This design was run with a modified .lib file in place of the original IHP SG13G2 PDK's. Gate delays, capacitances and power were changed (see the excerpt below), so these are not the results of the original IHP SG13G2. The PDK's .lef, .gds and wire RC files are unchanged.

## src/rtl/cond_pkg.sv

```systemverilog
// rtl/cond_pkg.sv - shared types and constants for the button conditioning stage
package cond_pkg;

    typedef enum logic [2:0] {
        ST_IDLE,
        ST_ARM_HIGH,
        ST_HELD,
        ST_REPEAT,
        ST_ARM_LOW
    } cond_state_t;

    localparam int PRESS_CNT_W = 8;

    function automatic int max3(input int a, input int b, input int c);
        int m;
        m = (a > b) ? a : b;
        return (m > c) ? m : c;
    endfunction

endpackage

```

## src/rtl/cond_sync.sv

```systemverilog
// rtl/cond_sync.sv - multi-flop synchronizer for an asynchronous level input
module cond_sync #(
    parameter int SYNC_STAGES = 2
) (
    input  logic clk_i,
    input  logic reset_i,
    input  logic d_i,
    output logic q_o
);

    logic [SYNC_STAGES-1:0] sync_q;

    always_ff @(posedge clk_i) begin
        if (reset_i) begin
            sync_q <= '0;
        end else begin
            sync_q <= {sync_q[SYNC_STAGES-2:0], d_i};
        end
    end

    assign q_o = sync_q[SYNC_STAGES-1];

endmodule

```

## src/rtl/cond_debounce.sv

```systemverilog
// rtl/cond_debounce.sv - synchronize, debounce and auto-repeat a push-button into a one-cycle strobe
module cond_debounce
    import cond_pkg::*;
#(
    parameter int SYNC_STAGES     = 2,
    parameter int DEBOUNCE_CYCLES = 16,
    parameter int REPEAT_DELAY    = 64,
    parameter int REPEAT_PERIOD   = 16
) (
    input  logic                   clk_i,
    input  logic                   reset_i,
    input  logic                   btn_i,
    output logic                   cond_o,
    output logic                   level_o,
    output logic [PRESS_CNT_W-1:0] press_cnt_o
);

    localparam int CNT_MAX = max3(DEBOUNCE_CYCLES, REPEAT_DELAY, REPEAT_PERIOD);
    localparam int CNT_W   = $clog2(CNT_MAX + 1);

    localparam logic [CNT_W-1:0] DEB_C = CNT_W'(DEBOUNCE_CYCLES);
    localparam logic [CNT_W-1:0] DLY_C = CNT_W'(REPEAT_DELAY);
    localparam logic [CNT_W-1:0] PER_C = CNT_W'(REPEAT_PERIOD);

    logic                   btn_s;
    cond_state_t            state_q, state_d;
    logic [CNT_W-1:0]       cnt_q, cnt_d, cnt_inc;
    logic                   cond_q, cond_d;
    logic                   level_q, level_d;
    logic [PRESS_CNT_W-1:0] press_q, press_d;

    cond_sync #(
        .SYNC_STAGES(SYNC_STAGES)
    ) u_sync (
        .clk_i  (clk_i),
        .reset_i(reset_i),
        .d_i    (btn_i),
        .q_o    (btn_s)
    );

    assign cnt_inc = cnt_q + CNT_W'(1);

    always_ff @(posedge clk_i) begin
        if (reset_i) begin
            state_q <= ST_IDLE;
            cnt_q   <= '0;
            cond_q  <= 1'b0;
            level_q <= 1'b0;
            press_q <= '0;
        end else begin
            state_q <= state_d;
            cnt_q   <= cnt_d;
            cond_q  <= cond_d;
            level_q <= level_d;
            press_q <= press_d;
        end
    end

    always_comb begin
        state_d = state_q;
        cnt_d   = cnt_q;
        cond_d  = 1'b0;
        level_d = level_q;
        press_d = press_q;

        unique case (state_q)
            // IDLE always holds a zero count, so its first high sample counts as one
            ST_IDLE, ST_ARM_HIGH: begin
                if (!btn_s) begin
                    state_d = ST_IDLE;
                    cnt_d   = '0;
                end else if (cnt_inc == DEB_C) begin
                    state_d = ST_HELD;
                    cnt_d   = '0;
                    cond_d  = 1'b1;
                    level_d = 1'b1;
                    press_d = press_q + PRESS_CNT_W'(1);
                end else begin
                    state_d = ST_ARM_HIGH;
                    cnt_d   = cnt_inc;
                end
            end

            // Release wins over any repeat expiry; the first low sample already counts
            ST_HELD, ST_REPEAT: begin
                if (!btn_s) begin
                    if (DEBOUNCE_CYCLES == 1) begin
                        state_d = ST_IDLE;
                        cnt_d   = '0;
                        level_d = 1'b0;
                    end else begin
                        state_d = ST_ARM_LOW;
                        cnt_d   = CNT_W'(1);
                    end
                end else if (state_q == ST_HELD) begin
                    if (REPEAT_DELAY != 0) begin
                        if (cnt_q == DLY_C) begin
                            state_d = ST_REPEAT;
                            cnt_d   = '0;
                            cond_d  = 1'b1;
                        end else begin
                            cnt_d = cnt_inc;
                        end
                    end
                end else begin
                    if (cnt_q == PER_C) begin
                        cnt_d  = '0;
                        cond_d = 1'b1;
                    end else begin
                        cnt_d = cnt_inc;
                    end
                end
            end

            ST_ARM_LOW: begin
                if (btn_s) begin
                    state_d = ST_HELD;
                    cnt_d   = '0;
                end else if (cnt_inc == DEB_C) begin
                    state_d = ST_IDLE;
                    cnt_d   = '0;
                    level_d = 1'b0;
                end else begin
                    cnt_d = cnt_inc;
                end
            end

            default: begin
                state_d = ST_IDLE;
                cnt_d   = '0;
                level_d = 1'b0;
            end
        endcase
    end

    assign cond_o      = cond_q;
    assign level_o     = level_q;
    assign press_cnt_o = press_q;

endmodule

```

## config.mk

```make
export PLATFORM = ihp-sg13g2
export DESIGN_NAME = cond_debounce
export DESIGN_NICKNAME = d
export VERILOG_FILES = /design/src/rtl/cond_pkg.sv /design/src/rtl/cond_sync.sv /design/src/rtl/cond_debounce.sv
export SDC_FILE = /design/constraint.sdc
export NUM_CORES = 1
export LEC_CHECK = 0
export CAP_MARGIN = 20
export CORE_MARGIN = 20
export CORE_UTILIZATION = 60
export DETAILED_ROUTE_END_ITERATION = 10
export DONT_BUFFER_PORTS = 1
export GPL_ROUTABILITY_DRIVEN = 1
export LIB_FILES = /design/modified/sg13g2_stdcell_typ_1p20V_25C.lib
export MAX_ROUTING_LAYER = Metal4
export PLACE_DENSITY_LB_ADDON = 0.1
export SYNTH_ARGS = -nofsm -noshare
export SYNTH_HDL_FRONTEND = slang
export SYNTH_SLANG_ARGS = --single-unit
export TNS_END_PERCENT = 5
```

## constraint.sdc

```tcl
create_clock -name clk_i -period 1.85 [get_ports clk_i]
set_input_delay 0.37 -clock clk_i [delete_from_list [all_inputs] [get_ports clk_i]]
set_output_delay 0.37 -clock clk_i [all_outputs]
set_load 0.005 [all_outputs]
```

## ihp-sg13g2_excerpts/config.mk

```make
# Excerpt of ihp-sg13g2/config.mk
# A value set with ?= is a default, which the design's own settings replace.
export DONT_USE_CELLS += \
sg13g2_lgcp_1 \
sg13g2_sighold \
sg13g2_slgcp_1 \
sg13g2_dfrbp_2
export CORE_MARGIN ?= 17.5
export PLACE_DENSITY ?= 0.65
export MIN_ROUTING_LAYER    ?= Metal2
export MAX_ROUTING_LAYER    ?= Metal5
```

## ihp-sg13g2_excerpts/tech.lef

```lef
# Excerpt of ihp-sg13g2/lef/sg13g2_tech.lef
LAYER Metal1
  TYPE ROUTING ;
  DIRECTION HORIZONTAL ;
  PITCH 0.42 ;
  WIDTH 0.16 ;
END Metal1
LAYER Metal2
  TYPE ROUTING ;
  DIRECTION VERTICAL ;
  PITCH 0.48 ;
  WIDTH 0.20 ;
END Metal2
LAYER Metal3
  TYPE ROUTING ;
  DIRECTION HORIZONTAL ;
  PITCH 0.42 ;
  WIDTH 0.20 ;
END Metal3
LAYER Metal4
  TYPE ROUTING ;
  DIRECTION VERTICAL ;
  PITCH 0.48 ;
  WIDTH 0.20 ;
END Metal4
LAYER Metal5
  TYPE ROUTING ;
  DIRECTION HORIZONTAL ;
  PITCH 0.42 ;
  WIDTH 0.20 ;
END Metal5
# Excerpt of ihp-sg13g2/lef/sg13g2_stdcell.lef
SITE CoreSite
  CLASS CORE ;
  SIZE 0.48 BY 3.78 ;
END CoreSite
```

## ihp-sg13g2_excerpts/setRC.tcl

```tcl
# Excerpt of ihp-sg13g2/setRC.tcl
# kohm/um and pF/um, for estimates until the routed wires are extracted.
set_layer_rc -layer Metal2 -resistance 2.53519E-03 -capacitance 1.69121E-04
set_layer_rc -layer Metal3 -resistance 1.54329E-03 -capacitance 1.82832E-04
set_layer_rc -layer Metal4 -resistance 6.31424E-04 -capacitance 1.66454E-04
set_layer_rc -layer Metal5 -resistance 6.84051E-04 -capacitance 8.57431E-05
set_wire_rc -signal -resistance 2.07259E-03 -capacitance 1.73072E-04
set_wire_rc -clock -resistance 2.48603E-03 -capacitance 1.44812E-04
```

## ihp-sg13g2_excerpts/modified/cells.lib

```liberty
/* modified .lib (not the original values) */
/* Excerpt of the modified library that the flow read. Cells: for some kinds of gate, the type with
   the most instances after synthesis of run 1. Some cells of the worst setup path after synthesis
   of run 1 are included. Some of that path's arcs have their delay table, with only the index
   points near the path's slews and loads. Of an arc's conditions, only those that set its delay on
   the path are kept. Further tables are examples, with their first few index points only. Other
   cells, attributes and tables are omitted. */
/* /design/modified/sg13g2_stdcell_typ_1p20V_25C.lib (modified) */
library (sg13g2_stdcell_typ_1p20V_25C) {
  delay_model : table_lookup;
  capacitive_load_unit (1,pf);
  leakage_power_unit : "1pW";
  time_unit : "1ns";
  voltage_unit : "1V";
  nom_voltage : 1.2;
  power_lut_template (POWER_7x7ds1) {
    variable_1 : input_transition_time;
    variable_2 : total_output_net_capacitance;
  }
  lu_table_template (TIMING_DELAY_7x7ds1) {
    variable_1 : input_net_transition;
    variable_2 : total_output_net_capacitance;
  }
  power_lut_template (passive_POWER_7x1ds1) {
    variable_1 : input_transition_time;
  }
  cell (sg13g2_a21oi_1) {
    area : 9.072;
    cell_leakage_power : 73.2653;
    pin (Y) {
      direction : "output";
      function : "!((A1*A2)+B1)";
      max_capacitance : 0.3;
      timing () {
        related_pin : "A1";
        timing_sense : negative_unate;
        timing_type : combinational;
        cell_rise (TIMING_DELAY_7x7ds1) {
          index_1 ("0.0186, 0.0966, 0.174");
          index_2 ("0.001, 0.0234, 0.039");
          values ( \
            "0.0558231, 0.212657, 0.319796", \
            "0.0864509, 0.251283, 0.358927", \
            "0.103217, 0.283758, 0.392771" \
          );
        }
      }
    }
    pin (A1) {
      direction : "input";
      capacitance : 0.00443046;
    }
    pin (A2) {
      direction : "input";
      capacitance : 0.00448275;
    }
    pin (B1) {
      direction : "input";
      capacitance : 0.00423109;
    }
  }
  cell (sg13g2_and2_1) {
    area : 9.072;
    cell_leakage_power : 144.491;
    pin (X) {
      direction : "output";
      function : "(A*B)";
      max_capacitance : 0.3;
      timing () {
        related_pin : "A";
        timing_sense : positive_unate;
        timing_type : combinational;
        cell_rise (TIMING_DELAY_7x7ds1) {
          index_1 ("0.0186, 0.0966");
          index_2 ("0.001, 0.0234, 0.039");
          values ( \
            "0.0941424, 0.191816, 0.253875", \
            "0.139852, 0.238908, 0.300858" \
          );
        }
      }
    }
    pin (A) {
      direction : "input";
      capacitance : 0.00282224;
    }
    pin (B) {
      direction : "input";
      capacitance : 0.00281509;
    }
  }
  cell (sg13g2_buf_16) {
    area : 45.36;
    pin (X) {
      direction : "output";
      function : "A";
      max_capacitance : 4.8;
      timing () {
        related_pin : "A";
        timing_sense : positive_unate;
        timing_type : combinational;
        cell_fall (TIMING_DELAY_7x7ds1) {
          index_1 ("0.0186, 0.0966");
          index_2 ("0.001, 0.3744");
          values ( \
            "0.0801661, 0.164541", \
            "0.127199, 0.213218" \
          );
        }
      }
    }
    pin (A) {
      direction : "input";
      capacitance : 0.0206304;
    }
  }
  cell (sg13g2_buf_4) {
    area : 14.5152;
    cell_leakage_power : 317.113;
    pin (X) {
      direction : "output";
      function : "A";
      max_capacitance : 1.2;
    }
    pin (A) {
      direction : "input";
      capacitance : 0.0044796;
    }
  }
  cell (sg13g2_dfrbpq_1) {
    area : 48.9888;
    cell_leakage_power : 444.149;
    pin (Q) {
      direction : "output";
      function : "IQ";
      max_capacitance : 0.3;
      timing () {
        related_pin : "CLK";
        timing_sense : non_unate;
        timing_type : rising_edge;
        cell_fall (TIMING_DELAY_7x7ds1) {
          index_1 ("0.0186, 0.0966, 0.174");
          index_2 ("0.001, 0.0234");
          values ( \
            "0.177428, 0.240486", \
            "0.220678, 0.283881", \
            "0.249754, 0.312923" \
          );
        }
      }
    }
    pin (CLK) {
      direction : "input";
      capacitance : 0.00418222;
      internal_power () {
        rise_power (passive_POWER_7x1ds1) {
          index_1 ("0.0186, 0.0966, 0.174");
          values ( \
            "0.0115991, 0.0111935, 0.0112212" \
          );
        }
      }
    }
    pin (D) {
      direction : "input";
      capacitance : 0.00214363;
    }
    pin (RESET_B) {
      direction : "input";
      capacitance : 0.00768086;
    }
    ff (IQ,IQN) {
      clear : "RESET_B'";
      clocked_on : "CLK";
      next_state : "D";
    }
  }
  cell (sg13g2_inv_1) {
    area : 5.4432;
    cell_leakage_power : 40.322;
    pin (Y) {
      direction : "output";
      function : "!(A)";
      max_capacitance : 0.3;
      timing () {
        related_pin : "A";
        timing_sense : negative_unate;
        timing_type : combinational;
        cell_rise (TIMING_DELAY_7x7ds1) {
          index_1 ("0.0186, 0.0966");
          index_2 ("0.001, 0.0234, 0.039");
          values ( \
            "0.0222099, 0.0916887, 0.138388", \
            "0.0430201, 0.137569, 0.186129" \
          );
        }
      }
    }
    pin (A) {
      direction : "input";
      capacitance : 0.00355564;
    }
  }
  cell (sg13g2_mux2_1) {
    area : 18.144;
    cell_leakage_power : 142.877;
    pin (X) {
      direction : "output";
      function : "(!S*A0)+(S*A1)";
      max_capacitance : 0.3;
      timing () {
        related_pin : "S";
        timing_sense : negative_unate;
        timing_type : combinational;
        when : "(A0 * !A1)";
        cell_fall (TIMING_DELAY_7x7ds1) {
          index_1 ("0.0186, 0.0966, 0.174, 0.3294");
          index_2 ("0.001, 0.0234");
          values ( \
            "0.234246, 0.345916", \
            "0.290666, 0.402215", \
            "0.32662, 0.437969", \
            "0.378192, 0.489699" \
          );
        }
      }
    }
    pin (A0) {
      direction : "input";
      capacitance : 0.00325324;
    }
    pin (A1) {
      direction : "input";
      capacitance : 0.00337499;
    }
    pin (S) {
      direction : "input";
      capacitance : 0.00590886;
    }
  }
  cell (sg13g2_nand2_1) {
    area : 7.2576;
    cell_leakage_power : 97.4947;
    pin (Y) {
      direction : "output";
      function : "!(A*B)";
      max_capacitance : 0.3;
      timing () {
        related_pin : "B";
        timing_sense : negative_unate;
        timing_type : combinational;
        cell_fall (TIMING_DELAY_7x7ds1) {
          index_1 ("0.174, 0.3294");
          index_2 ("0.001, 0.0234");
          values ( \
            "0.0717521, 0.190468", \
            "0.0895631, 0.240158" \
          );
        }
      }
    }
    pin (A) {
      direction : "input";
      capacitance : 0.00389601;
    }
    pin (B) {
      direction : "input";
      capacitance : 0.00402046;
    }
  }
  cell (sg13g2_nor2_1) {
    area : 7.2576;
    cell_leakage_power : 67.168;
    pin (Y) {
      direction : "output";
      function : "!(A+B)";
      max_capacitance : 0.3;
      internal_power () {
        related_pin : "B";
        rise_power (POWER_7x7ds1) {
          index_1 ("0.0186, 0.0966");
          index_2 ("0.001, 0.0234, 0.039");
          values ( \
            "0.00214703, 0.00254861, 0.00255102", \
            "0.00206685, 0.00230515, 0.00233929" \
          );
        }
      }
    }
    pin (A) {
      direction : "input";
      capacitance : 0.00413532;
    }
    pin (B) {
      direction : "input";
      capacitance : 0.00396992;
    }
  }
  cell (sg13g2_nor3_1) {
    area : 9.072;
    pin (Y) {
      direction : "output";
      function : "!(A+B+C)";
      max_capacitance : 0.3;
      timing () {
        related_pin : "B";
        timing_sense : negative_unate;
        timing_type : combinational;
        cell_rise (TIMING_DELAY_7x7ds1) {
          index_1 ("0.0186, 0.0966, 0.174, 0.3294");
          index_2 ("0.001, 0.0234, 0.039");
          values ( \
            "0.0905876, 0.34311, 0.5168", \
            "0.122533, 0.379595, 0.553753", \
            "0.142777, 0.412919, 0.587179", \
            "0.16947, 0.476537, 0.655079" \
          );
        }
      }
    }
    pin (A) {
      direction : "input";
      capacitance : 0.00409493;
    }
    pin (B) {
      direction : "input";
      capacitance : 0.00411027;
    }
    pin (C) {
      direction : "input";
      capacitance : 0.00394231;
    }
  }
  cell (sg13g2_nor4_2) {
    area : 21.7728;
    pin (Y) {
      direction : "output";
      function : "!(A+B+C+D)";
      max_capacitance : 0.6;
      timing () {
        related_pin : "A";
        timing_sense : negative_unate;
        timing_type : combinational;
        cell_rise (TIMING_DELAY_7x7ds1) {
          index_1 ("0.0186, 0.0966");
          index_2 ("0.001, 0.0468, 0.078");
          values ( \
            "0.141229, 0.490365, 0.724527", \
            "0.173558, 0.523392, 0.758396" \
          );
        }
      }
    }
    pin (A) {
      direction : "input";
      capacitance : 0.00783208;
    }
    pin (B) {
      direction : "input";
      capacitance : 0.00777534;
    }
    pin (C) {
      direction : "input";
      capacitance : 0.007714;
    }
    pin (D) {
      direction : "input";
      capacitance : 0.0075262;
    }
  }
  cell (sg13g2_o21ai_1) {
    area : 9.072;
    cell_leakage_power : 135.505;
    pin (Y) {
      direction : "output";
      function : "!((A1+A2)*B1)";
      max_capacitance : 0.3;
      timing () {
        related_pin : "A1";
        timing_sense : negative_unate;
        timing_type : combinational;
        cell_rise (TIMING_DELAY_7x7ds1) {
          index_1 ("0.0186, 0.0966");
          index_2 ("0.001, 0.0234");
          values ( \
            "0.0695152, 0.232572", \
            "0.0991622, 0.266273" \
          );
        }
      }
    }
    pin (A1) {
      direction : "input";
      capacitance : 0.00428187;
    }
    pin (A2) {
      direction : "input";
      capacitance : 0.00424256;
    }
    pin (B1) {
      direction : "input";
      capacitance : 0.00407623;
    }
  }
  cell (sg13g2_or3_1) {
    area : 12.7008;
    cell_leakage_power : 70.7153;
    pin (X) {
      direction : "output";
      function : "(A+B+C)";
      max_capacitance : 0.3;
      timing () {
        related_pin : "A";
        timing_sense : positive_unate;
        timing_type : combinational;
        cell_rise (TIMING_DELAY_7x7ds1) {
          index_1 ("0.0186, 0.0966, 0.174");
          index_2 ("0.001, 0.0234");
          values ( \
            "0.0845689, 0.173178", \
            "0.138129, 0.227255", \
            "0.174543, 0.265099" \
          );
        }
      }
    }
    pin (A) {
      direction : "input";
      capacitance : 0.00293148;
    }
    pin (B) {
      direction : "input";
      capacitance : 0.00285622;
    }
    pin (C) {
      direction : "input";
      capacitance : 0.00271548;
    }
  }
  cell (sg13g2_tiehi) {
    area : 7.2576;
    cell_leakage_power : 40.0656;
    pin (L_HI) {
      direction : "output";
      function : "1";
    }
  }
  cell (sg13g2_xor2_1) {
    area : 14.5152;
    cell_leakage_power : 140.461;
    pin (X) {
      direction : "output";
      function : "(A^B)";
      max_capacitance : 0.3;
      timing () {
        related_pin : "A";
        timing_sense : non_unate;
        timing_type : combinational;
        cell_rise (TIMING_DELAY_7x7ds1) {
          index_1 ("0.0186, 0.0966");
          index_2 ("0.001, 0.0234, 0.039");
          values ( \
            "0.0610752, 0.198294, 0.292274", \
            "0.0908332, 0.232718, 0.327004" \
          );
        }
      }
      internal_power () {
        related_pin : "B";
        rise_power (POWER_7x7ds1) {
          index_1 ("0.0186, 0.0966");
          index_2 ("0.001, 0.0234");
          values ( \
            "0.0119487, 0.0112446", \
            "0.0107769, 0.0106836" \
          );
        }
      }
    }
    pin (A) {
      direction : "input";
      capacitance : 0.00706668;
    }
    pin (B) {
      direction : "input";
      capacitance : 0.0063168;
    }
  }
}
```

(results with the modified .lib)
== Word level (Yosys, flattened, before mapping) ==
Index checks and enable logic that the tools add are counted.
Word-level totals
  input bits: 3
  register bits: 22
  output and inout port bits: 10
Cells by class
  reduce and logical (&&, ||, !) cells: 6
  multiplexer cells: 28
  bitwise gates (word level): 1
  eq/ne operators: 14
  add/sub/neg operators: 2
Operators with widths (count)
  7-bit 2-to-1 mux: 7
  7-bit one-hot mux with 3 select lines: 1
  3-bit 2-to-1 mux: 5
  7-bit by 5-bit equality test with 1-bit output, second input constant: 2
  1-bit 2-to-1 mux: 10
  3-bit one-hot mux with 3 select lines: 1
  8-bit by 1-bit adder with 8-bit output, second input constant: 1
  7-bit by 1-bit adder with 7-bit output, second input constant: 1
  7-bit equality test, second input constant: 1
  3-bit by 2-bit equality test with 1-bit output, second input constant: 2
  2-bit inequality test, second input constant: 3
  3-bit inequality test, second input constant: 2
  3-bit AND reduction: 2
  5-bit AND reduction: 1
  2-bit 2-to-1 mux: 2
  2-bit OR reduction: 2
  3-bit by 1-bit equality test with 1-bit output, second input constant: 1
  3-bit equality test, second input constant: 1
  3-bit zero test: 1
  3-bit by 2-bit inequality test with 1-bit output, second input constant: 1
  1-bit one-hot mux with 3 select lines: 1
  2-bit by 1-bit inequality test with 1-bit output, second input constant: 1
  1-bit one-hot mux with 2 select lines: 1
  1-bit NOT: 1

== Logic depth before layout (Yosys ltp) ==
Gate-level depths: netlist of run 1.
  word-level depth: 5
  depth in mapped cells: 6
  gate-level depth less buffers: 4

== By module ==
From an unflattened synthesis of run 1, not the netlist that was laid out.
Unflattened totals
  cells, all modules: 139
  area total of the unflattened synthesis: 2240.8 sq um
Modules (own cells, without submodules)
  cond_debounce: area each 2117.4 sq um, times used 1, cells each 134
  cond_sync: area each 123.4 sq um, times used 1, cells each 5

== Worst setup path before layout of run 1 ==
Ideal clock, no wire load.
  path type: reg2reg
  from: register state_q[1]
  to: register press_q[7] (netlist: press_cnt_o[7])
  setup slack: 0.364 ns
  arrival time: 1.335 ns
  buffers on the path: 1
  cell stages (with the launch flop): 6
  required time: 1.700 ns
  cells stage by stage: dfrbpq_1 > buf_16 > nor4_2 > nand2_1 > nor3_1 > mux2_1
On the way
  word-level cells in the longest chain between the ends: 3
  elaborated cells on any way between the ends: 4
  classes of those cells: eq/ne (1); reduce/logical (3)
Ends and longest elaborated chain
  start: declaration: RTL line cond_debounce.sv:26  | cond_state_t state_q, state_d;
  start signal: assignment: RTL line cond_debounce.sv:51  | state_q <= state_d;
  3-bit by 1-bit equality test with 1-bit output / 3-bit zero test (equally long branches): RTL line cond_debounce.sv:66  | unique case (state_q)
  2-bit OR reduction *: RTL line cond_debounce.sv:66
  3-bit AND reduction (no line) *
  end signal: assignment: RTL line cond_debounce.sv:55  | press_q <= press_d;
  end: declaration: RTL line cond_debounce.sv:30  | logic [PRESS_CNT_W-1:0] press_q, press_d;
Every way passes the cells marked *; elsewhere a longest branch is shown, timed or not.
A chain may end at the register's enable or synchronous reset.

== Worst setup path in the final report of run 1 ==
  from: register cnt_q[4]
  to: register press_q[7] (netlist: press_cnt_o[7])
On the way
  word-level cells in the longest chain between the ends: 3
Ends and longest elaborated chain
  start: declaration: RTL line cond_debounce.sv:27  | logic [CNT_W-1:0] cnt_q, cnt_d, cnt_inc;
  start signal: assignment: RTL line cond_debounce.sv:52  | cnt_q <= cnt_d;
  7-bit by 1-bit adder with 7-bit output: RTL line cond_debounce.sv:41  | assign cnt_inc = cnt_q + CNT_W'(1);
  7-bit by 5-bit equality test with 1-bit output: RTL line cond_debounce.sv:72  | end else if (cnt_inc == DEB_C) begin
  3-bit AND reduction (no line)
No other way between the ends.

== The excerpt's cells in the synthesized netlist of run 1 ==
Cells by type
  dfrbpq_1: count 22, area 1077.8 sq um
  nor2_1: count 15, area 108.9 sq um
  o21ai_1: count 12, area 108.9 sq um
  xor2_1: count 9, area 130.6 sq um
  a21oi_1: count 7, area 63.5 sq um
  nor3_1: count 7, area 63.5 sq um
  nand2_1: count 7, area 50.8 sq um
  inv_1: count 6, area 32.7 sq um
  buf_4: count 4, area 58.1 sq um
  or3_1: count 4, area 50.8 sq um
  and2_1: count 4, area 36.3 sq um
  mux2_1: count 3, area 54.4 sq um
  buf_16: count 1, area 45.4 sq um
  nor4_2: count 1, area 21.8 sq um
  tiehi: count 1, area 7.3 sq um
  other types (13): count 35, area 400.9 sq um
  all cells: count 138, area 2311.5 sq um

== Worst setup path after synthesis of run 1, arc by arc ==
Ideal clock, no wire load.
Start of the path
  path type: reg2reg
  clock arrival at the launching flip-flop: 0.0000 ns
Arc by arc
  dfrbpq_1: arc CLK -> Q, edge in and out rise -> fall, input transition 0.0000 ns, output load 0.0203 pF, cell delay 0.2214 ns, output arrival 0.2214 ns
  buf_16: arc A -> X, edge in and out fall -> fall, input transition 0.0802 ns, output load 0.0442 pF, cell delay 0.1272 ns, output arrival 0.3486 ns
  nor4_2: arc A -> Y, edge in and out fall -> rise, input transition 0.0333 ns, output load 0.0210 pF, cell delay 0.2999 ns, output arrival 0.6485 ns
  nand2_1: arc B -> Y, edge in and out rise -> fall, input transition 0.3044 ns, output load 0.0139 pF, cell delay 0.1706 ns, output arrival 0.8192 ns
  nor3_1: arc B -> Y, edge in and out fall -> rise, input transition 0.1204 ns, output load 0.0060 pF, cell delay 0.1866 ns, output arrival 1.0058 ns
  mux2_1: arc S -> X, edge in and out rise -> fall, input transition 0.1674 ns, output load 0.0022 pF, cell delay 0.3293 ns, output arrival 1.3351 ns
End of the path
  arrival time: 1.3351 ns
  required time: 1.6996 ns
  setup slack: 0.3645 ns

(results with the modified .lib)
==> reports/results.ini, run 1 <==
[timing]
fin_crit_sh_pct = 86.8
setup_tns_ns = 0
worst_slew_pin_slew_ns = 0.366
timing.slew.headroom_pct = 85.4
fin_crit_ns = 1.61
skew_ns = 0.00846
drv_fanout = 0
rsz0062_at_grt = false
slew_violations = 0
final-setup-viol-count = 0
hold_violations = 0
fmax_mhz = 623
worst_slack_ns = 0.244

[critical_path]
critPathCaptureType = register
r2r-start = cnt_q[4]
reg2regPathDepth = 4
worstPathArrival_ns = 1.75
critPathMaxStageDelay_ns = 0.39
worst_path_dominant_cell_family = simple AND/OR/NAND/NOR gates
r2r_slack_ns = 0.24
path_buf_inv = 0
path_class = reg -> reg
critical_path.slowest_cell = nor4_2
worst_ep_required_time_ns = 2.00
r2r_end = press_cnt_o[7]
worst-path-max-fanout = 8
path_cells = nor4_2 > nand2_1 > nor3_1 > mux2_1
critPathLaunchType = register

[die]
chipWidth_microns = 102
io_pins = 13
core_area_sq_um = 3480
tap-cell-count = 0
initial_core_util_pct = 66.4
rows = 15
dieArea_sq_um = 10400
die_y_microns = 102

[cells_and_area]
fin_util_pct = 69.8
n_antenna_cell = 0
fin_nets = 168
drive_gt1_share_pct = 6.06
syn_to_final_growth_pct = 5.18

[place]
dp_hpwl_microns = 2680
post-place-ws_ns = 0.289
place_congestion = 0.609
port-buffer-count = 0

[power]
seq_power_share_pct = 71.5
p_int_uw = 787
switching_share_pct = 15.7
power_frac_comb_pct = 2.7
ir_drop_uv = 3060
net-switching-power_uw = 146
powerDensity_nw_per_um2 = 384
p_clk_share_pct = 25.8
leakagePower_nw = 55.5
finalPower_uw = 934

[detailed_routing]
viasPerCell = 5.84
metal3_length_microns = 1550
route.detailed.drc = 0
wl_per_cell_microns = 20.8
ant_nets = 0
first_pass_iters = 4
drt_iter0_markers = 67
wl_microns = 3440
num_vias = 964
wl_metal2_microns = 1800
wl_metal4_microns = 96

[grt]
grtUsageTotal_pct = 6.97
grt_pass1_wl_microns = 5790
grt_max_degree = 17
globalRoute.totalOverflow = 0
grt_pass1_vias = 996
antenna_found_initial = 0

[synth]
synth_area_sq_um = 2310
synthFlopType = dfrbpq_1
synth_seq_cells = 22
synthCells = 138
post_synth.cell_area_avg_sq_um = 16.8
synth_cell_types = 28
ys_warn_count = 1
ys_seq_area_share_pct = 46.6

[clock_tree]
clock-sinks = 22
tritoncts = done
ctsResizeCount = 0
ctsHoldBuffers = 0
clk_pin_slew_worst_paths_ns = 0.11
clk_path_buf_depth = 2
htree_levels = 2
cts_buffers = 5
cts_setup_buffers = 0
clkLatencyLatePin_ns = 0.28
clockRootBuffer = buf_2

[run]
cap_violations = 0

[hold_path]
hold_path_end = press_cnt_o[5]
hp-class = in -> reg
hold_depth = 1
hold_start = reset_i

[outcome]
status = complete, no violations

per-layer routing:
metal	track usage, %	part of all wire, %	vias up
Metal4	0.185	2.8	0
Metal1	-	-	518
Metal2	12.6	52	429
Metal3	7.82	45	17
Metal5	-	0	-
worst register-to-register path: stages, from the launching register on:
cell,delay (ns)
dfrbpq_1,0.33
nor4_2,0.39
nand2_1,0.21
nor3_1,0.20
mux2_1,0.34
flip-flops by register name (all words and copies together), names as in the netlist:
signal and flops:
cnt_q 7, cond_o 1, level_o 1, press_cnt_o 8, state_q 3, u_sync.sync_q 2
final cells by class:
type                            instances  area, sq um
Sequential cell                        22         1080
Fill cell                             164         1050
Multi-Input combinational cell        102         1040
Tie cell                               22          160
Clock buffer                            7         74.4
Timing Repair Buffer                    6         43.5
Inverter                                6         32.7
metrics by stage:
step / cell area (sq um) / instances / hold slack (ns)
4_1_cts: 2430 / 165 / 0.139
6_report: 2430 / 165 / 0.139
3_3_place_gp: 2360 / 158 / 0.300
2_1_floorplan: 2460 / 159 / 0.301
3_5_place_dp: 2360 / 158 / 0.314
5_1_grt: 2430 / 165 / 0.101
synthesized netlist by cell type (3+ instances only):
library cell / count / area, sq um
a21oi_1: 7 / 63.5
nor3_1: 7 / 63.5
nand2_1: 7 / 50.8
o21ai_1: 12 / 109
nand2b_1: 6 / 54.4
dfrbpq_1: 22 / 1080
mux2_1: 3 / 54.4
nand3_1: 3 / 27.2
and2_1: 4 / 36.3
xor2_1: 9 / 131
nand4_1: 5 / 54.4
nor2_1: 15 / 109
or3_1: 4 / 50.8
inv_1: 6 / 32.7
buf_4: 4 / 58.1
or2_1: 3 / 27.2
nor2b_1: 6 / 54.4
cells by family (layout without fill, tap and decap cells):
group                     Yosys count  in the layout  share of synthesized area [%]
and+or+nand+nor                    67             67                           27.3
AOI/OAI and AO/OA                  22             22                           9.18
DFF                                22             22                           46.6
buffers and inverters              13             19                           7.93
xor gates and xnor gates           10             10                           6.28
muxes                               3              3                           2.35
other                               1             22                          0.314
worst max-delay path by stage:
stage	startpoint	to	slack, ns	cells after the start
4_1_cts	cnt_q[4]	press_cnt_o[7]	0.26	4
3_3_place_gp	cnt_q[4]	press_cnt_o[7]	0.34	4
2_1_floorplan	state_q[1]	press_cnt_o[7]	0.36	5
3_5_place_dp	cnt_q[4]	press_cnt_o[7]	0.29	4
6_report	cnt_q[4]	press_cnt_o[7]	0.24	4
5_1_grt	cnt_q[4]	press_cnt_o[7]	0.1	4
power groups by stage:
stage | clock network [mW] | registers (mW) | logic (mW)
2_1_floorplan | 0 | 0.687 | 0.0303
3_3_place_gp | 0 | 0.687 | 0.0243
3_5_place_dp | 0 | 0.687 | 0.0245
4_1_cts | 0.245 | 0.667 | 0.0247
5_1_grt | 0.264 | 0.667 | 0.0282
6_report | 0.240 | 0.668 | 0.0256
layout by cell type, fill, tap and decap left out, drive strengths merged, types with 3 or more instances in the layout:
master	n
a21oi	7
nand3	3
nand2	7
buf	13
inv	6
nand2b	6
o21ai	12
and2	4
mux2	3
nor3	7
nor2b	7
nand4	5
dfrbpq	22
or2	4
or3	4
xor2	9
nor2	15
tiehi	22
Note: power is estimated with default switching activity, not from simulation.
==> inputs of run 2 (changes only) <==
--- a/config.mk
+++ b/config.mk
@@ -6,7 +6,7 @@
 export NUM_CORES = 1
 export LEC_CHECK = 0
 export CAP_MARGIN = 20
-export CORE_MARGIN = 20
+export CORE_MARGIN = 25
 export CORE_UTILIZATION = 60
 export DETAILED_ROUTE_END_ITERATION = 10
 export DONT_BUFFER_PORTS = 1
(results with the modified .lib)
==> reports/results.ini, run 2 (same netlist as run 1, synthesis figures left out) <==
[outcome]
status = complete, no violations  ; unchanged

[timing]
fin_crit_sh_pct = 90.4  ; was 86.8%
holdWs_ns = 0.131  ; was 0.139 ns
fmax_mhz = 598  ; was 623 MHz
rsz0062_at_grt = false  ; unchanged
fin_crit_ns = 1.67  ; was 1.61 ns
final-setup-viol-count = 0  ; unchanged
slew_violations = 0  ; unchanged
drv_fanout = 0  ; unchanged
worst_slew_pin_slew_ns = 0.394  ; was 0.366 ns
hold_violations = 0  ; unchanged
timing.slew.headroom_pct = 84.3  ; was 85.4%
skew_ns = 0.00825  ; was 0.00846 ns
worst_slack_ns = 0.177  ; was 0.244 ns
setup_tns_ns = 0  ; unchanged

[critical_path]
r2r_slack_ns = 0.18  ; was 0.24 ns
r2r-start = cnt_q[4]  ; unchanged
critPathCaptureType = register  ; unchanged
worst_ep_required_time_ns = 2.01  ; was 2.00 ns
r2r_end = press_cnt_o[7]  ; unchanged
critPathLaunch = cnt_q[4]  ; unchanged
cp-endpoint = press_cnt_o[7]  ; unchanged
worst-path-max-fanout = 8  ; unchanged
worstPathArrival_ns = 1.84  ; was 1.75 ns
path_class = reg -> reg  ; unchanged
reg2regPathDepth = 4  ; unchanged
critPathLaunchType = register  ; unchanged

[die]
initial_core_util_pct = 62.2  ; was 66.4%
core_area_sq_um = 3720  ; was 3480 sq um
tap-cell-count = 0  ; unchanged
dieArea_sq_um = 12600  ; was 10400 sq um
die_y_microns = 112  ; was 102 microns
chipWidth_microns = 112  ; was 102 microns
rows = 16  ; was 15
io_pins = 13  ; unchanged

[clock_tree]
clk_path_buf_depth = 2  ; unchanged
cts_setup_buffers = 0  ; unchanged
clk_pin_slew_worst_paths_ns = 0.11  ; about the same
cts_buffers = 5  ; unchanged
ctsResizeCount = 0  ; unchanged
clkLatencyLatePin_ns = 0.28  ; about the same
clockRootBuffer = buf_2  ; unchanged
tritoncts = done  ; unchanged
ctsHoldBuffers = 0  ; unchanged
clock-sinks = 22  ; unchanged
htree_levels = 2  ; unchanged

[run]
cap_violations = 0  ; unchanged

[detailed_routing]
metal3_length_microns = 1490  ; was 1550 microns
wl_per_cell_microns = 22.2  ; was 20.8 microns
wl_metal2_microns = 1950  ; was 1800 microns
ant_nets = 0  ; unchanged
viasPerCell = 6.09  ; was 5.84
wl_microns = 3650  ; was 3440 microns
top_layer_used = Metal4  ; unchanged
route.detailed.drc = 0  ; unchanged
wl_metal4_microns = 212  ; was 96 microns
drt_iter0_markers = 98  ; was 67
num_vias = 998  ; was 964
first_pass_iters = 4  ; unchanged

[cells_and_area]
syn_to_final_growth_pct = 4.87  ; was 5.18%
drive_gt1_share_pct = 6.10  ; was 6.06%
multi_input_area_sq_um = 1040  ; unchanged
stdcell_area_sq_um = 2420  ; was 2430 sq um
layout.area.seq_sq_um = 1080  ; unchanged
n_antenna_cell = 0  ; unchanged
final_cell_mix = dfrbpq_1, tiehi, nor2_1  ; unchanged
nFillCells = 205  ; was 164
fin_nets = 167  ; was 168
fin_util_pct = 65.2  ; was 69.8%
largest_reg_flops = 8  ; unchanged

[power]
powerDensity_nw_per_um2 = 385  ; was 384 nW/um^2
leakagePower_nw = 64.1  ; was 55.5 nW
ir_drop_uv = 1920  ; was 3060 uV

[grt]
grtUsageTotal_pct = 6.18  ; was 6.97%
grt_pass1_vias = 995  ; was 996
grt_pass1_wl_microns = 6050  ; was 5790 microns
antenna_found_initial = 0  ; unchanged
grt_max_degree = 17  ; unchanged
globalRoute.totalOverflow = 0  ; unchanged

[place]
dp_hpwl_microns = 2810  ; was 2680 microns
port-buffer-count = 0  ; unchanged
placedInstanceArea_sq_um = 2350  ; was 2360 sq um
post-place-ws_ns = 0.221  ; was 0.289 ns
place_congestion = 0.566  ; was 0.609

[hold_path]
hp-class = in -> reg  ; unchanged

[run 2: changes by cell type in the layout (fill, tap and decap cells not counted), sizes merged]
cell,delta
buf,-1
[run 2: power breakdown]
part	switching, mW	internal, mW
combinational	0.0165	0.00914
sequential	0.00167	0.666
clock	0.127	0.112
total	0.145	0.787
[run 2: area by class of cell]
type,instances,share of cell area (%)
tie,22,6.59
timing repair buffer,5,1.50
sequential,22,44.5
clock buffer,7,3.07
inverter,6,1.35
multi-input combinational,102,43.0
[run 2: worst min path at each step]
stage | startpoint | end | slack [ns] | depth (start not counted)
floorplan | u_sync.sync_q[0] | u_sync.sync_q[1] | 0.30 | 1
global placement | u_sync.sync_q[0] | u_sync.sync_q[1] | 0.30 | 1
detailed placement | u_sync.sync_q[0] | u_sync.sync_q[1] | 0.30 | 1
CTS | reset_i | press_cnt_o[5] | 0.13 | 1
global route | reset_i | level_o | 0.09 | 1
finish | reset_i | press_cnt_o[5] | 0.13 | 1
[run 2: worst max-delay path, stage by stage (launching register included)]
cell      delay [ns]
dfrbpq_1        0.34
nor4_2          0.41
nand2_1         0.24
nor3_1          0.22
mux2_1          0.34
[run 2: metrics by stage]
stage | power, mW | instances
4_1_cts | 0.939 | 164
5_1_grt | 0.964 | 164
3_5_place_dp | 0.712 | 157
3_3_place_gp | 0.712 | 157
2_1_floorplan | 0.717 | 159
6_report | 0.932 | 164
[run 2: metal layers]
metal	track usage [%]	vias to the layer above
Metal1	-	516
Metal2	12.1	437
Metal3	6.18	45
Metal4	0.229	0
Metal5	-	-
==> inputs of run 3 (changes only) <==
--- a/config.mk
+++ b/config.mk
@@ -7,7 +7,7 @@
 export LEC_CHECK = 0
 export CAP_MARGIN = 20
 export CORE_MARGIN = 25
-export CORE_UTILIZATION = 60
+export CORE_UTILIZATION = 49
 export DETAILED_ROUTE_END_ITERATION = 10
 export DONT_BUFFER_PORTS = 1
 export GPL_ROUTABILITY_DRIVEN = 1
(results with the modified .lib)
==> reports/results.ini, run 3 (same netlist as run 1, synthesis figures left out) <==
[die]
rows = 17  ; was 16
die_y_microns = 119  ; was 112 microns
chipWidth_microns = 119  ; was 112 microns
core_area_sq_um = 4380  ; was 3720 sq um
dieArea_sq_um = 14100  ; was 12600 sq um
initial_core_util_pct = 52.8  ; was 62.2%
tap-cell-count = 0  ; unchanged
io_pins = 13  ; unchanged

[cells_and_area]
nFillCells = 238  ; was 205
syn_to_final_growth_pct = 4.87  ; unchanged
final_cell_count_no_fill = 164  ; unchanged
multi_input_area_sq_um = 1040  ; unchanged
fin_nets = 167  ; unchanged
n_antenna_cell = 0  ; unchanged
drive_gt1_share_pct = 6.10  ; unchanged
stdcell_area_sq_um = 2420  ; unchanged
final_cell_mix = dfrbpq_1, tiehi, nor2_1  ; unchanged
largest_reg_flops = 8  ; unchanged
fin_util_pct = 55.3  ; was 65.2%
layout.area.seq_sq_um = 1080  ; unchanged

[critical_path]
reg2regPathDepth = 4  ; unchanged
cp-endpoint = press_cnt_o[5]  ; was press_cnt_o[7]
worstPathArrival_ns = 1.78  ; was 1.84 ns
r2r_end = press_cnt_o[5]  ; was press_cnt_o[7]
critPathCaptureType = register  ; unchanged
r2r_slack_ns = 0.22  ; was 0.18 ns
path_class = reg -> reg  ; unchanged
r2r-start = cnt_q[4]  ; unchanged
critPathLaunchType = register  ; unchanged
worst_ep_required_time_ns = 2.00  ; was 2.01 ns
critPathLaunch = cnt_q[4]  ; unchanged
worst-path-max-fanout = 8  ; unchanged

[power]
seq_power_share_pct = 71.7  ; was 71.6%
p_clk_share_pct = 25.6  ; about the same
finalPower_uw = 931  ; was 932 uW
powerDensity_nw_per_um2 = 384  ; was 385 nW/um^2
p_int_uw = 787  ; about the same
leakagePower_nw = 94.7  ; was 64.1 nW
switching_share_pct = 15.4  ; was 15.5%
power_frac_comb_pct = 2.7  ; about the same
net-switching-power_uw = 143  ; was 145 uW
ir_drop_uv = 2820  ; was 1920 uV

[hold_path]
hold_depth = 1  ; unchanged
hp-class = in -> reg  ; unchanged

[clock_tree]
cts_setup_buffers = 0  ; unchanged
ctsHoldBuffers = 0  ; unchanged
clock-sinks = 22  ; unchanged
clkLatencyLatePin_ns = 0.28  ; about the same
cts_buffers = 5  ; unchanged
clockRootBuffer = buf_2  ; unchanged
tritoncts = done  ; unchanged
ctsResizeCount = 0  ; unchanged
clk_pin_slew_worst_paths_ns = 0.10  ; was 0.11 ns
clk_path_buf_depth = 2  ; unchanged
htree_levels = 2  ; unchanged

[timing]
skew_ns = 0.00600  ; was 0.00825 ns
slew_violations = 0  ; unchanged
hold_violations = 0  ; unchanged
rsz0062_at_grt = false  ; unchanged
fin_crit_ns = 1.63  ; was 1.67 ns
drv_fanout = 0  ; unchanged
worst_slew_pin_slew_ns = 0.359  ; was 0.394 ns
timing.slew.headroom_pct = 85.7  ; was 84.3%
fin_crit_sh_pct = 87.9  ; was 90.4%
setup_tns_ns = 0  ; unchanged
fmax_mhz = 615  ; was 598 MHz
final-setup-viol-count = 0  ; unchanged

[place]
placedInstanceArea_sq_um = 2350  ; unchanged
port-buffer-count = 0  ; unchanged
dpl.cell_count = 157  ; unchanged
dp_hpwl_microns = 2760  ; was 2810 microns
place_congestion = 0.575  ; was 0.566

[detailed_routing]
first_pass_iters = 4  ; unchanged
ant_nets = 0  ; unchanged
wl_per_cell_microns = 21.1  ; was 22.2 microns
viasPerCell = 5.86  ; was 6.09
wl_microns = 3470  ; was 3650 microns
drt_iter0_markers = 57  ; was 98
num_vias = 961  ; was 998
route.detailed.drc = 0  ; unchanged

[outcome]
status = complete, no violations  ; unchanged

[grt]
grt_max_degree = 17  ; unchanged
antenna_found_initial = 0  ; unchanged
globalRoute.totalOverflow = 0  ; unchanged
grt_pass1_wl_microns = 5870  ; was 6050 microns
grt_pass1_vias = 978  ; was 995
grtUsageTotal_pct = 5.16  ; was 6.18%

[run]
cap_violations = 0  ; unchanged

-- run 3: cell counts in the layout (fill, tap and decap cells not counted) --
Identical to the previous run, type by type.
-- run 3: power groups by stage --
stage	clock network (mW)	registers (mW)	logic, mW
6_report	0.238	0.668	0.0253
5_1_grt	0.265	0.667	0.0277
4_1_cts	0.246	0.667	0.0245
3_5_place_dp	0	0.687	0.0244
3_3_place_gp	0	0.687	0.0243
2_1_floorplan	0	0.687	0.0303
-- run 3: critical path, stage by stage (launching register included) --
cell	delay [ns]
dfrbpq_1	0.33
nor4_2	0.38
nand3_1	0.39
or3_1	0.29
a21oi_1	0.10
-- run 3: worst min path at each step --
stage	startpoint	end	slack [ns]
after floorplan	u_sync.sync_q[0]	u_sync.sync_q[1]	0.30
after global placement	u_sync.sync_q[0]	u_sync.sync_q[1]	0.30
after detailed placement	u_sync.sync_q[0]	u_sync.sync_q[1]	0.30
after CTS	reset_i	press_cnt_o[5]	0.13
after global routing	reset_i	press_cnt_o[5]	0.11
final	reset_i	press_cnt_o[5]	0.13
-- run 3: layout make-up --
class	instances	share of cell area, %
clock buffer	7	3.07
multi-input combinational	102	43.0
timing repair buffer	5	1.50
inverter	6	1.35
tie	22	6.59
sequential	22	44.5
-- run 3: metal layers --
metal / global-route usage (%) / up-vias / routed length (microns)
Metal5: - / - / 0
Metal4: 0 / 0 / 95
Metal3: 5.92 / 29 / 1550
Metal2: 9.34 / 415 / 1820
Metal1: - / 517 / -
-- run 3: metrics by stage --
| step | worst slack (ns) | hold slack, ns |
|---|---|---|
| finish | 0.225 | 0.134 |
| detailed placement | 0.259 | 0.301 |
| global placement | 0.279 | 0.299 |
| CTS | 0.221 | 0.126 |
| global route | 0.0806 | 0.109 |
| floorplan | 0.364 | 0.301 |
